File: src/rtl/serial_pattern_pkg.sv
// Shared types and defaults for the serial frame generator and the detectors it feeds.
// Provides the state enum, the default sync header and a small sizing helper.
package serial_pattern_pkg;

    typedef enum logic [2:0] {
        IDLE,
        SYNC,
        DATA,
        PARITY,
        GAP
    } state_e;

    localparam int DEF_SYNC_LEN = 4;
    localparam logic [DEF_SYNC_LEN-1:0] DEF_SYNC_PAT = 4'b1010;

    function automatic int max3(input int a, input int b, input int c);
        int m;
        m = (a > b) ? a : b;
        return (m > c) ? m : c;
    endfunction

endpackage

File: src/rtl/serial_pattern_gen_piso.sv
// Parallel-load, MSB-first shift register; load wins over shift.
// Ports: clk, rst_n (async low), load_i, shift_i, d_i[W], msb_o.
module piso_shift #(
    parameter int W = 8
) (
    input  logic         clk,
    input  logic         rst_n,
    input  logic         load_i,
    input  logic         shift_i,
    input  logic [W-1:0] d_i,
    output logic         msb_o
);

    logic [W-1:0] sr_q;

    always_ff @(posedge clk or negedge rst_n) begin
        if (!rst_n) begin
            sr_q <= '0;
        end else if (load_i) begin
            sr_q <= d_i;
        end else if (shift_i) begin
            sr_q <= sr_q << 1;
        end
    end

    assign msb_o = sr_q[W-1];

endmodule

File: src/rtl/serial_pattern_gen.sv
// Serial frame transmitter: sync header, payload MSB-first, optional parity, idle gap.
// Ports: clk, reset (async low), in_data/in_valid/in_ready handshake,
// out_bit/out_valid/frame_done (registered), busy. Macro SERIAL_PATTERN_PARITY_EN adds parity.
module serial_pattern_gen
    import serial_pattern_pkg::*;
#(
    parameter int                  DATA_W     = 8,
    parameter int                  SYNC_LEN   = DEF_SYNC_LEN,
    parameter logic [SYNC_LEN-1:0] SYNC_PAT   = DEF_SYNC_PAT,
    parameter int                  GAP_CYCLES = 2
) (
    input  logic              clk,
    input  logic              reset,
    input  logic [DATA_W-1:0] in_data,
    input  logic              in_valid,
    output logic              in_ready,
    output logic              out_bit,
    output logic              out_valid,
    output logic              frame_done,
    output logic              busy
);

    localparam int CW = $clog2(max3(SYNC_LEN, DATA_W, GAP_CYCLES)) + 1;
    localparam logic [CW-1:0] SL_C   = CW'(SYNC_LEN);
    localparam logic [CW-1:0] DL_C   = CW'(DATA_W - 1);
    localparam logic [CW-1:0] GAP_C  = CW'(GAP_CYCLES);
    localparam state_e POST_FRAME = state_e'((GAP_CYCLES > 0) ? GAP : IDLE);
`ifdef SERIAL_PATTERN_PARITY_EN
    localparam state_e POST_DATA = PARITY;
    localparam bit LAST_ON_DATA = 1'b0;
`else
    localparam state_e POST_DATA = POST_FRAME;
    localparam bit LAST_ON_DATA = 1'b1;
`endif

    state_e        state_q, state_d;
    logic [CW-1:0] cnt_q, cnt_d;
    logic          out_bit_q, out_bit_d;
    logic          out_valid_q, out_valid_d;
    logic          frame_done_q, frame_done_d;
    logic          load, shift, data_msb;
    logic          accept, sync_end, data_end;
    logic [SYNC_LEN-1:0] sync_sh;

    // Held in reset the block must not advertise readiness.
    assign in_ready = reset && (state_q == IDLE);
    assign busy     = !in_ready;
    assign accept   = in_valid && in_ready;
    assign sync_end = (cnt_q == SL_C);
    assign data_end = (cnt_q == DL_C);
    assign sync_sh  = SYNC_PAT << cnt_q;

    piso_shift #(.W(DATA_W)) u_piso (
        .clk     (clk),
        .rst_n   (reset),
        .load_i  (load),
        .shift_i (shift),
        .d_i     (in_data),
        .msb_o   (data_msb)
    );

`ifdef SERIAL_PATTERN_PARITY_EN
    logic par_q;

    always_ff @(posedge clk or negedge reset) begin
        if (!reset) begin
            par_q <= 1'b0;
        end else if (accept) begin
            par_q <= ^in_data;
        end
    end
`endif

    always_ff @(posedge clk or negedge reset) begin
        if (!reset) begin
            state_q      <= IDLE;
            cnt_q        <= '0;
            out_bit_q    <= 1'b0;
            out_valid_q  <= 1'b0;
            frame_done_q <= 1'b0;
        end else begin
            state_q      <= state_d;
            cnt_q        <= cnt_d;
            out_bit_q    <= out_bit_d;
            out_valid_q  <= out_valid_d;
            frame_done_q <= frame_done_d;
        end
    end

    // cnt_q: sync bits sent in SYNC, data bits sent in DATA, gap cycles in GAP.
    always_comb begin
        state_d = state_q;
        cnt_d   = cnt_q;
        load    = 1'b0;
        shift   = 1'b0;
        case (state_q)
            IDLE: begin
                if (accept) begin
                    state_d = SYNC;
                    cnt_d   = CW'(1);
                    load    = 1'b1;
                end
            end
            SYNC: begin
                if (sync_end) begin
                    shift = 1'b1;
                    if (DATA_W == 1) begin
                        state_d = POST_DATA;
                        cnt_d   = '0;
                    end else begin
                        state_d = DATA;
                        cnt_d   = CW'(1);
                    end
                end else begin
                    cnt_d = cnt_q + 1'b1;
                end
            end
            DATA: begin
                shift = 1'b1;
                if (data_end) begin
                    state_d = POST_DATA;
                    cnt_d   = '0;
                end else begin
                    cnt_d = cnt_q + 1'b1;
                end
            end
`ifdef SERIAL_PATTERN_PARITY_EN
            PARITY: begin
                state_d = POST_FRAME;
                cnt_d   = '0;
            end
`endif
            GAP: begin
                if (cnt_q == GAP_C) begin
                    state_d = IDLE;
                    cnt_d   = '0;
                end else begin
                    cnt_d = cnt_q + 1'b1;
                end
            end
            default: begin
                state_d = IDLE;
                cnt_d   = '0;
            end
        endcase
    end

    always_comb begin
        out_bit_d    = 1'b0;
        out_valid_d  = 1'b0;
        frame_done_d = 1'b0;
        case (state_q)
            IDLE: begin
                if (accept) begin
                    out_bit_d   = SYNC_PAT[SYNC_LEN-1];
                    out_valid_d = 1'b1;
                end
            end
            SYNC: begin
                out_valid_d  = 1'b1;
                out_bit_d    = sync_end ? data_msb : sync_sh[SYNC_LEN-1];
                frame_done_d = LAST_ON_DATA && sync_end && (DATA_W == 1);
            end
            DATA: begin
                out_valid_d  = 1'b1;
                out_bit_d    = data_msb;
                frame_done_d = LAST_ON_DATA && data_end;
            end
`ifdef SERIAL_PATTERN_PARITY_EN
            PARITY: begin
                out_valid_d  = 1'b1;
                out_bit_d    = par_q;
                frame_done_d = 1'b1;
            end
`endif
            default: begin
            end
        endcase
    end

    assign out_bit    = out_bit_q;
    assign out_valid  = out_valid_q;
    assign frame_done = frame_done_q;

endmodule

File: config.mk
export PLATFORM = asap7
export DESIGN_NAME = serial_pattern_gen
export DESIGN_NICKNAME = d
export VERILOG_FILES = /design/src/rtl/serial_pattern_pkg.sv /design/src/rtl/serial_pattern_gen_piso.sv /design/src/rtl/serial_pattern_gen.sv
export SDC_FILE = /design/constraint.sdc
export NUM_CORES = 1
export LEC_CHECK = 0
export ABC_AREA = 1
export BUFFER_PORTS_ARGS = -buffer_cell BUFx2_ASAP7_75t_R
export CORE_MARGIN = 2.5
export CORE_UTILIZATION = 55
export CORNER = TC
export CTS_CLUSTER_SIZE = 12
export DETAILED_ROUTE_END_ITERATION = 8
export PLACE_DENSITY = 0.77
export SLEW_MARGIN = 20
export SYNTH_ARGS = -nofsm -noshare
export SYNTH_HDL_FRONTEND = slang
export SYNTH_SLANG_ARGS = --single-unit
File: constraint.sdc
# times in ps, capacitances in fF
create_clock -name clk -period 255 [get_ports clk]
set_input_delay 12.75 -clock clk [delete_from_list [all_inputs] [get_ports clk]]
set_output_delay 12.75 -clock clk [all_outputs]
set_load 5 [all_outputs]
==> results of run 1 <==
-- worst max path at each step --
stage	from	end	slack, ps
after floorplan	state_q[0]	u_piso.sr_q[1]	11
after CTS	state_q[1]	busy	5
after detailed placement	state_q[2]	out_bit	13
final	state_q[1]	busy	10
after global routing	state_q[1]	busy	-0.5
after global placement	state_q[2]	out_bit	15
-- timing repair --
action                                 in CTS  in global routing
gates resized for setup                     1                  1
setup endpoints to repair                   2                  1
setup buffers                               1                  1
endpoints found under the hold margin      28                  0
hold buffers                               20                  0
-- registers in the layout, summed over array words and instances (netlist names) --
register	cells
cnt_q	4
out_bit	1
frame_done	1
u_piso.sr_q	8
out_valid	1
state_q	3
-- area by class of cell --
| cell class | count | area (um2) |
|---|---|---|
| clock buffer | 4 | 0.3937 |
| tie | 18 | 0.7873 |
| inverter | 22 | 1.079 |
| fill | 159 | 6.955 |
| sequential | 18 | 6.823 |
| tap | 40 | 1.166 |
| timing repair buffer | 46 | 3.689 |
| multi-input combinational | 83 | 9.725 |
-- through the flow --
step / power [W] / setup TNS, ps / hold WS (ps) / cell area [um2]
2_1_floorplan: 0.0004320 / 0 / -8.413 / 18.98
3_3_place_gp: 0.0004631 / 0 / 14.24 / 21.45
3_5_place_dp: 0.0004682 / 0 / 14.10 / 21.45
4_1_cts: 0.0005270 / 0 / 9.954 / 23.52
5_1_grt: 0.0005531 / -0.5131 / 10.03 / 23.66
6_report: 0.0005284 / 0 / 10.45 / 23.66
-- power breakdown --
part | switching (W) | internal (W) | total, W
Clock | 0.0000261 | 0.0000253 | 0.0000514
Sequential | 0.0000224 | 0.000129 | 0.000151
Combinational | 0.000197 | 0.000129 | 0.000326
-- worst register-to-register path, stage delays in order (launching register included) --
cell and delay (ps):
DFFASRHQNx1 72, BUFx6f 28, NAND2x2 11, NOR2x2 18, INVx4 13, OAI21x1 43, NAND2x1 22, NAND3x1 16
-- layer usage --
metal  up-vias  track usage (%)  share of wire [%]
M1         510                -                  -
M2         652            8.612                 41
M3          41            6.979                 48
M4           9            1.100                6.9
M5           0            1.112                3.1
M6           0                0                  0
M7           -                0                  0
-- logic make-up after synthesis --
logic type | count (synthesis)
compound gates | 31
xor+xnor | 1
buf+inv | 26
flops | 18
other cells | 1
simple gates | 51
-- cells in the mapped netlist (3+ instances only) --
master	count	area share (%)
INVx1	19	4.6
DFFASRHQNx1	18	37
NOR2x1	15	7.2
OAI21x1	14	9.0
NAND2x1	12	5.8
AOI21x1	10	6.4
NAND3x1	9	7.9
AO21x1	3	1.4
BUFx6f	3	2.4
NAND2x2	3	2.4
NOR2x2	3	2.4
-- cells in the final DEF, fill, tap and decap left out --
master	synthesis	layout
BUFx2	0	38
INVx1	19	19
DFFASRHQNx1	18	18
TIEHIx1	1	18
NOR2x1	15	15
OAI21x1	14	14
NAND2x1	12	12
AOI21x1	10	10
NAND3x1	9	8
BUFx3	0	8
NAND2x2	3	3
NOR2x2	3	3
AO21x1	3	3
BUFx6f	3	3
NAND3x2	1	2
AND2x2	2	2
NOR3x1	2	2
OA21x2	2	2
OAI22x1	2	2
INVx4	1	1
INVx5	1	1
AND2x4	1	1
OR3x1	1	1
INVx2	1	1
OR2x2	1	1
XOR2x2	1	1
AND3x1	1	1
BUFx8	0	1
==> metrics.cfg, run 1 <==
[worst_setup_path]
path_class = register to output pin
r2r_cells = 7
cp_max_fo = 4
path_buf_inv = 3
crit_family = flip-flops
startpoint_type = register
crit_arrival_ps = 232
r2r_slack_ps = 16
reg2reg_to = out_bit
slowest_delay_ps = 74
r2r-start = state_q[1]
cp_num_cells = 5
end_kind = output pin
critical_path.slowest_cell = DFFASRHQNx1
crit_chain = BUFx6f > NAND3x2 > NOR2x1 > INVx1 > BUFx2
required_ps = 242

[drt]
detail_route.wl_per_cell_um = 1.381
wl_m3_um = 153
drc = 0
drt_wl_total_um = 319
via_per_inst = 5.247
ant_nets = 0
first_pass_iters = 2
num_vias = 1212
m4_wirelength_um = 22
m2_length_um = 132
drt_iter0_markers = 3

[hold_path]
whs_path_depth = 3
worstHoldStart = in_valid
hold_class = input pin to register
hold_end = out_valid

[placement]
pre_cts_ws_ps = 12.95
dp_hpwl_um = 255.4
dp_cells = 205
gp_congestion = 0.4724
port_buffers = 15

[finish]
drive_above_1_share_pct = 35.60
postLayoutCoreUtil_pct = 77.29
nets = 203
n_antenna_cell = 0
final_cells = 231
syn_to_final_growth_pct = 29.73

[die]
rows = 20
die_h_um = 10.76
dieWidth_um = 10.76
core_area_um2 = 30.62
start_util_pct = 59.57
fp.dieArea_um2 = 115.7
ios = 16

[global_route]
grt_pass1_wl_um = 554
grt.total_usage_pct = 3.667
first_global_vias = 1211
grt_start_max_net_pins = 19
gr-total-overflow = 0

[logic_synthesis]
yosysSeqAreaShare_pct = 37.41
synthAdderAreaFrac_pct = 0
ys_types = 26
synth_comb_area_leader = simple AND/OR/NAND/NOR gates
syn_area_um2 = 18.24
syn-instance-count = 128
ys_ff_latch = 18
yosysWarnings = 1
async_flop_share_pct = 100.0
synth_xor_xnor_area_share_pct = 0.8793
syn_area_per_cell_um2 = 0.1425
synth_ff_type = DFFASRHQNx1
synth-compound-area-share_pct = 19.50
synth_simple_gate_area_share_pct = 32.21

[timing]
fmax_mhz = 4078
period_share_pct = 96.16
skew_ps = 4.388
setup_viol_count_final = 0
timing.slew.headroom_pct = 72.94
hold_viol = 0
layout_setup_ws_ps = 9.788
tightest_slew_ps = 86.61
slew_viol_final = 0
min_period_ps = 245.2

[cts]
cts_made_buffers = 3
clockRootBuffer = BUFx2
insertion_delay_ps = 46
htreeDepth = 1
path_clk_slew_ps = 32
clockBufferDepth = 2
cts_tree = built
clock_sinks = 18

[power]
peakVddDrop_v = 0.01397
powerDensity_nw_per_um2 = 22330
p_leak_nw = 16.73

[outcome]
status = finished, final reports clean

[flow_run]
cap_violations = 0

Note: power is estimated with default switching activity, not from simulation.
==> run 2: changes to the inputs <==
SETUP_SLACK_MARGIN = 20.0   (was not set)
==> metrics.cfg, run 2 (synthesis results as in run 1) <==
[power]
powerDensity_nw_per_um2 = 22610  ; was 22330 nW/um2
seq_power_share_pct = 26.5  ; was 28.6%
peakVddDrop_v = 0.01547  ; was 0.01397 V
switching_share_pct = 45.61  ; was 46.37%
p_leak_nw = 18.96  ; was 16.73 nW
p_total_w = 0.0005608  ; was 0.0005284 W
power_switching_w = 0.0002558  ; was 0.0002450 W
p_comb_share_pct = 66.9  ; was 61.7%
clock_power_share_pct = 6.6  ; was 9.7%
p_int_w = 0.0003050  ; was 0.0002834 W

[cts]
htreeDepth = 1  ; unchanged
clock_sinks = 18  ; unchanged
clockBufferDepth = 2  ; unchanged
path_clk_slew_ps = 30  ; was 32 ps
insertion_delay_ps = 45  ; was 46 ps
cts_made_buffers = 3  ; unchanged
clockRootBuffer = BUFx2  ; unchanged
cts_tree = built  ; unchanged

[timing]
layout_setup_ws_ps = 18.53  ; was 9.788 ps
tightest_slew_ps = 89.74  ; was 86.61 ps
min_period_ps = 236.5  ; was 245.2 ps
grt_setup_unrepaired = true
slew_viol_final = 0  ; unchanged
period_share_pct = 92.74  ; was 96.16%
setup_viol_count_final = 0  ; unchanged
fmax_mhz = 4229  ; was 4078 MHz
hold_viol = 0  ; unchanged
setup-tns-final_ps = 0  ; unchanged
timing.slew.headroom_pct = 71.96  ; was 72.94%
skew_ps = 3.344  ; was 4.388 ps

[placement]
gp_congestion = 0.4606  ; was 0.4724
pre_cts_ws_ps = 9.304  ; was 12.95 ps
dp_hpwl_um = 247.2  ; was 255.4 um
dp_cells = 205  ; unchanged
port_buffers = 15  ; unchanged

[global_route]
grt.total_usage_pct = 3.715  ; was 3.667%
grt_start_max_net_pins = 20  ; was 19
gr-total-overflow = 0  ; unchanged
grt_pass1_wl_um = 559  ; was 554 um
first_global_vias = 1227  ; was 1211

[worst_setup_path]
startpoint_type = register  ; unchanged
required_ps = 282  ; was 242 ps
cp_max_fo = 8  ; was 4
crit_arrival_ps = 263  ; was 232 ps
path_class = register to register  ; was register to output pin
end_kind = register  ; was output pin

[drt]
m4_wirelength_um = 22  ; unchanged
via_per_inst = 5.411  ; was 5.247
detail_route.wl_per_cell_um = 1.444  ; was 1.381 um
highest_layer = M5  ; unchanged
first_pass_iters = 4  ; was 2
drc = 0  ; unchanged
drt_iter0_markers = 44  ; was 3
ant_nets = 0  ; unchanged
drt_wl_total_um = 348  ; was 319 um
num_vias = 1304  ; was 1212
m2_length_um = 143  ; was 132 um
wl_m3_um = 174  ; was 153 um

[outcome]
status = finished, final reports clean  ; unchanged

[finish]
n_antenna_cell = 0  ; unchanged
largest_register = u_piso.sr_q  ; unchanged
layout_common_cells = BUFx2 (34), BUFx3 (20), INVx1 (19), DFFASRHQNx1 (18), TIEHIx1 (18)  ; was BUFx2 (38), INVx1 (19), DFFASRHQNx1 (18), TIEHIx1 (18), NOR2x1 (15)
nets = 214  ; was 203
nFillCells = 139  ; was 159
drive_above_1_share_pct = 39.80  ; was 35.60%
largestRegisters = u_piso.sr_q (8), cnt_q (4), state_q (3)  ; unchanged
layout_commonest_cell = BUFx2  ; unchanged
postLayoutCoreUtil_pct = 81.00  ; was 77.29%
final_cells = 241  ; was 231
syn_to_final_growth_pct = 35.97  ; was 29.73%
largest_reg_flops = 8  ; unchanged

[die]
dieWidth_um = 10.76  ; unchanged
fp.dieArea_um2 = 115.7  ; unchanged
ios = 16  ; unchanged
start_util_pct = 59.57  ; unchanged
die_h_um = 10.76  ; unchanged
core_area_um2 = 30.62  ; unchanged
rows = 20  ; unchanged

[hold_path]
hold_class = input pin to register  ; unchanged

[flow_run]
cap_violations = 0  ; unchanged

==> run 2: changes by cell type in the layout (fill, tap and decap cells not counted) <==
cell     delta
NAND2x2     +2
BUFx3      +12
NAND2x1     -2
BUFx8       -1
BUFx6f      +3
BUFx2       -4
==> run 2: worst max-delay path, stage by stage, from the launching register on <==
cell and delay, ps:
DFFASRHQNx1 68, BUFx3 29, BUFx6f 19, NOR2x2 17, INVx4 13, OAI21x1 16, BUFx6f 24, NAND2x2 11
NAND3x1 16
==> run 2: timing repair <==
item | 4_1_cts | 5_1_grt
endpoints found under the hold margin | 27 | 6
setup buffers | 8 | 8
hold buffers | 11 | 6
setup endpoints to repair | 10 | 12
resized for setup | 3 | 2
pin swaps | 2 | 2
==> run 2: through the flow <==
step	hold WS, ps	cell area [um2]
after floorplan	-8.413	18.98
after global placement	35.68	21.39
after detailed placement	35.87	21.39
after CTS	0.2522	23.49
after global routing	1.060	24.80
final	3.439	24.80
==> run 2: worst paths after layout <==
kind                                start              to  slack [ps]  depth (start not counted)
max reg2reg                    state_q[0]         out_bit          19                          8
min reg2reg                u_piso.sr_q[0]  u_piso.sr_q[0]          55                          1
min in group asynchronous           reset         out_bit           6                          3
max                            state_q[0]         out_bit          19                          8
max in group asynchronous           reset      state_q[0]         225                          3
min                            in_data[5]  u_piso.sr_q[5]           3                          4
==> run 2: cell type report <==
class | count | area [um2] | area share [%]
Timing Repair Buffer | 57 | 4.884 | 19.69
Sequential cell | 18 | 6.823 | 27.51
Inverter | 22 | 1.079 | 4.350
Clock buffer | 3 | 0.2187 | 0.8818
Tie cell | 18 | 0.7873 | 3.175
Tap cell | 40 | 1.166 | 4.703
Multi-Input combinational cell | 83 | 9.842 | 39.68
==> run 2: layer usage <==
metal | vias to the layer above | track usage, %
M1 | 530 | -
M2 | 718 | 8.795
M7 | - | 0
M4 | 10 | 1.100
M5 | 0 | 1.614
M6 | 0 | 0
M3 | 46 | 6.658
==> run 2: power groups by stage <==
stage / registers, W / logic, W / clock network, W
3_5_place_dp: 0.000154 / 0.000314 / 0
4_1_cts: 0.000150 / 0.000340 / 0.0000382
2_1_floorplan: 0.000153 / 0.000279 / 0
5_1_grt: 0.000151 / 0.000393 / 0.0000412
6_report: 0.000149 / 0.000375 / 0.0000369
3_3_place_gp: 0.000153 / 0.000311 / 0
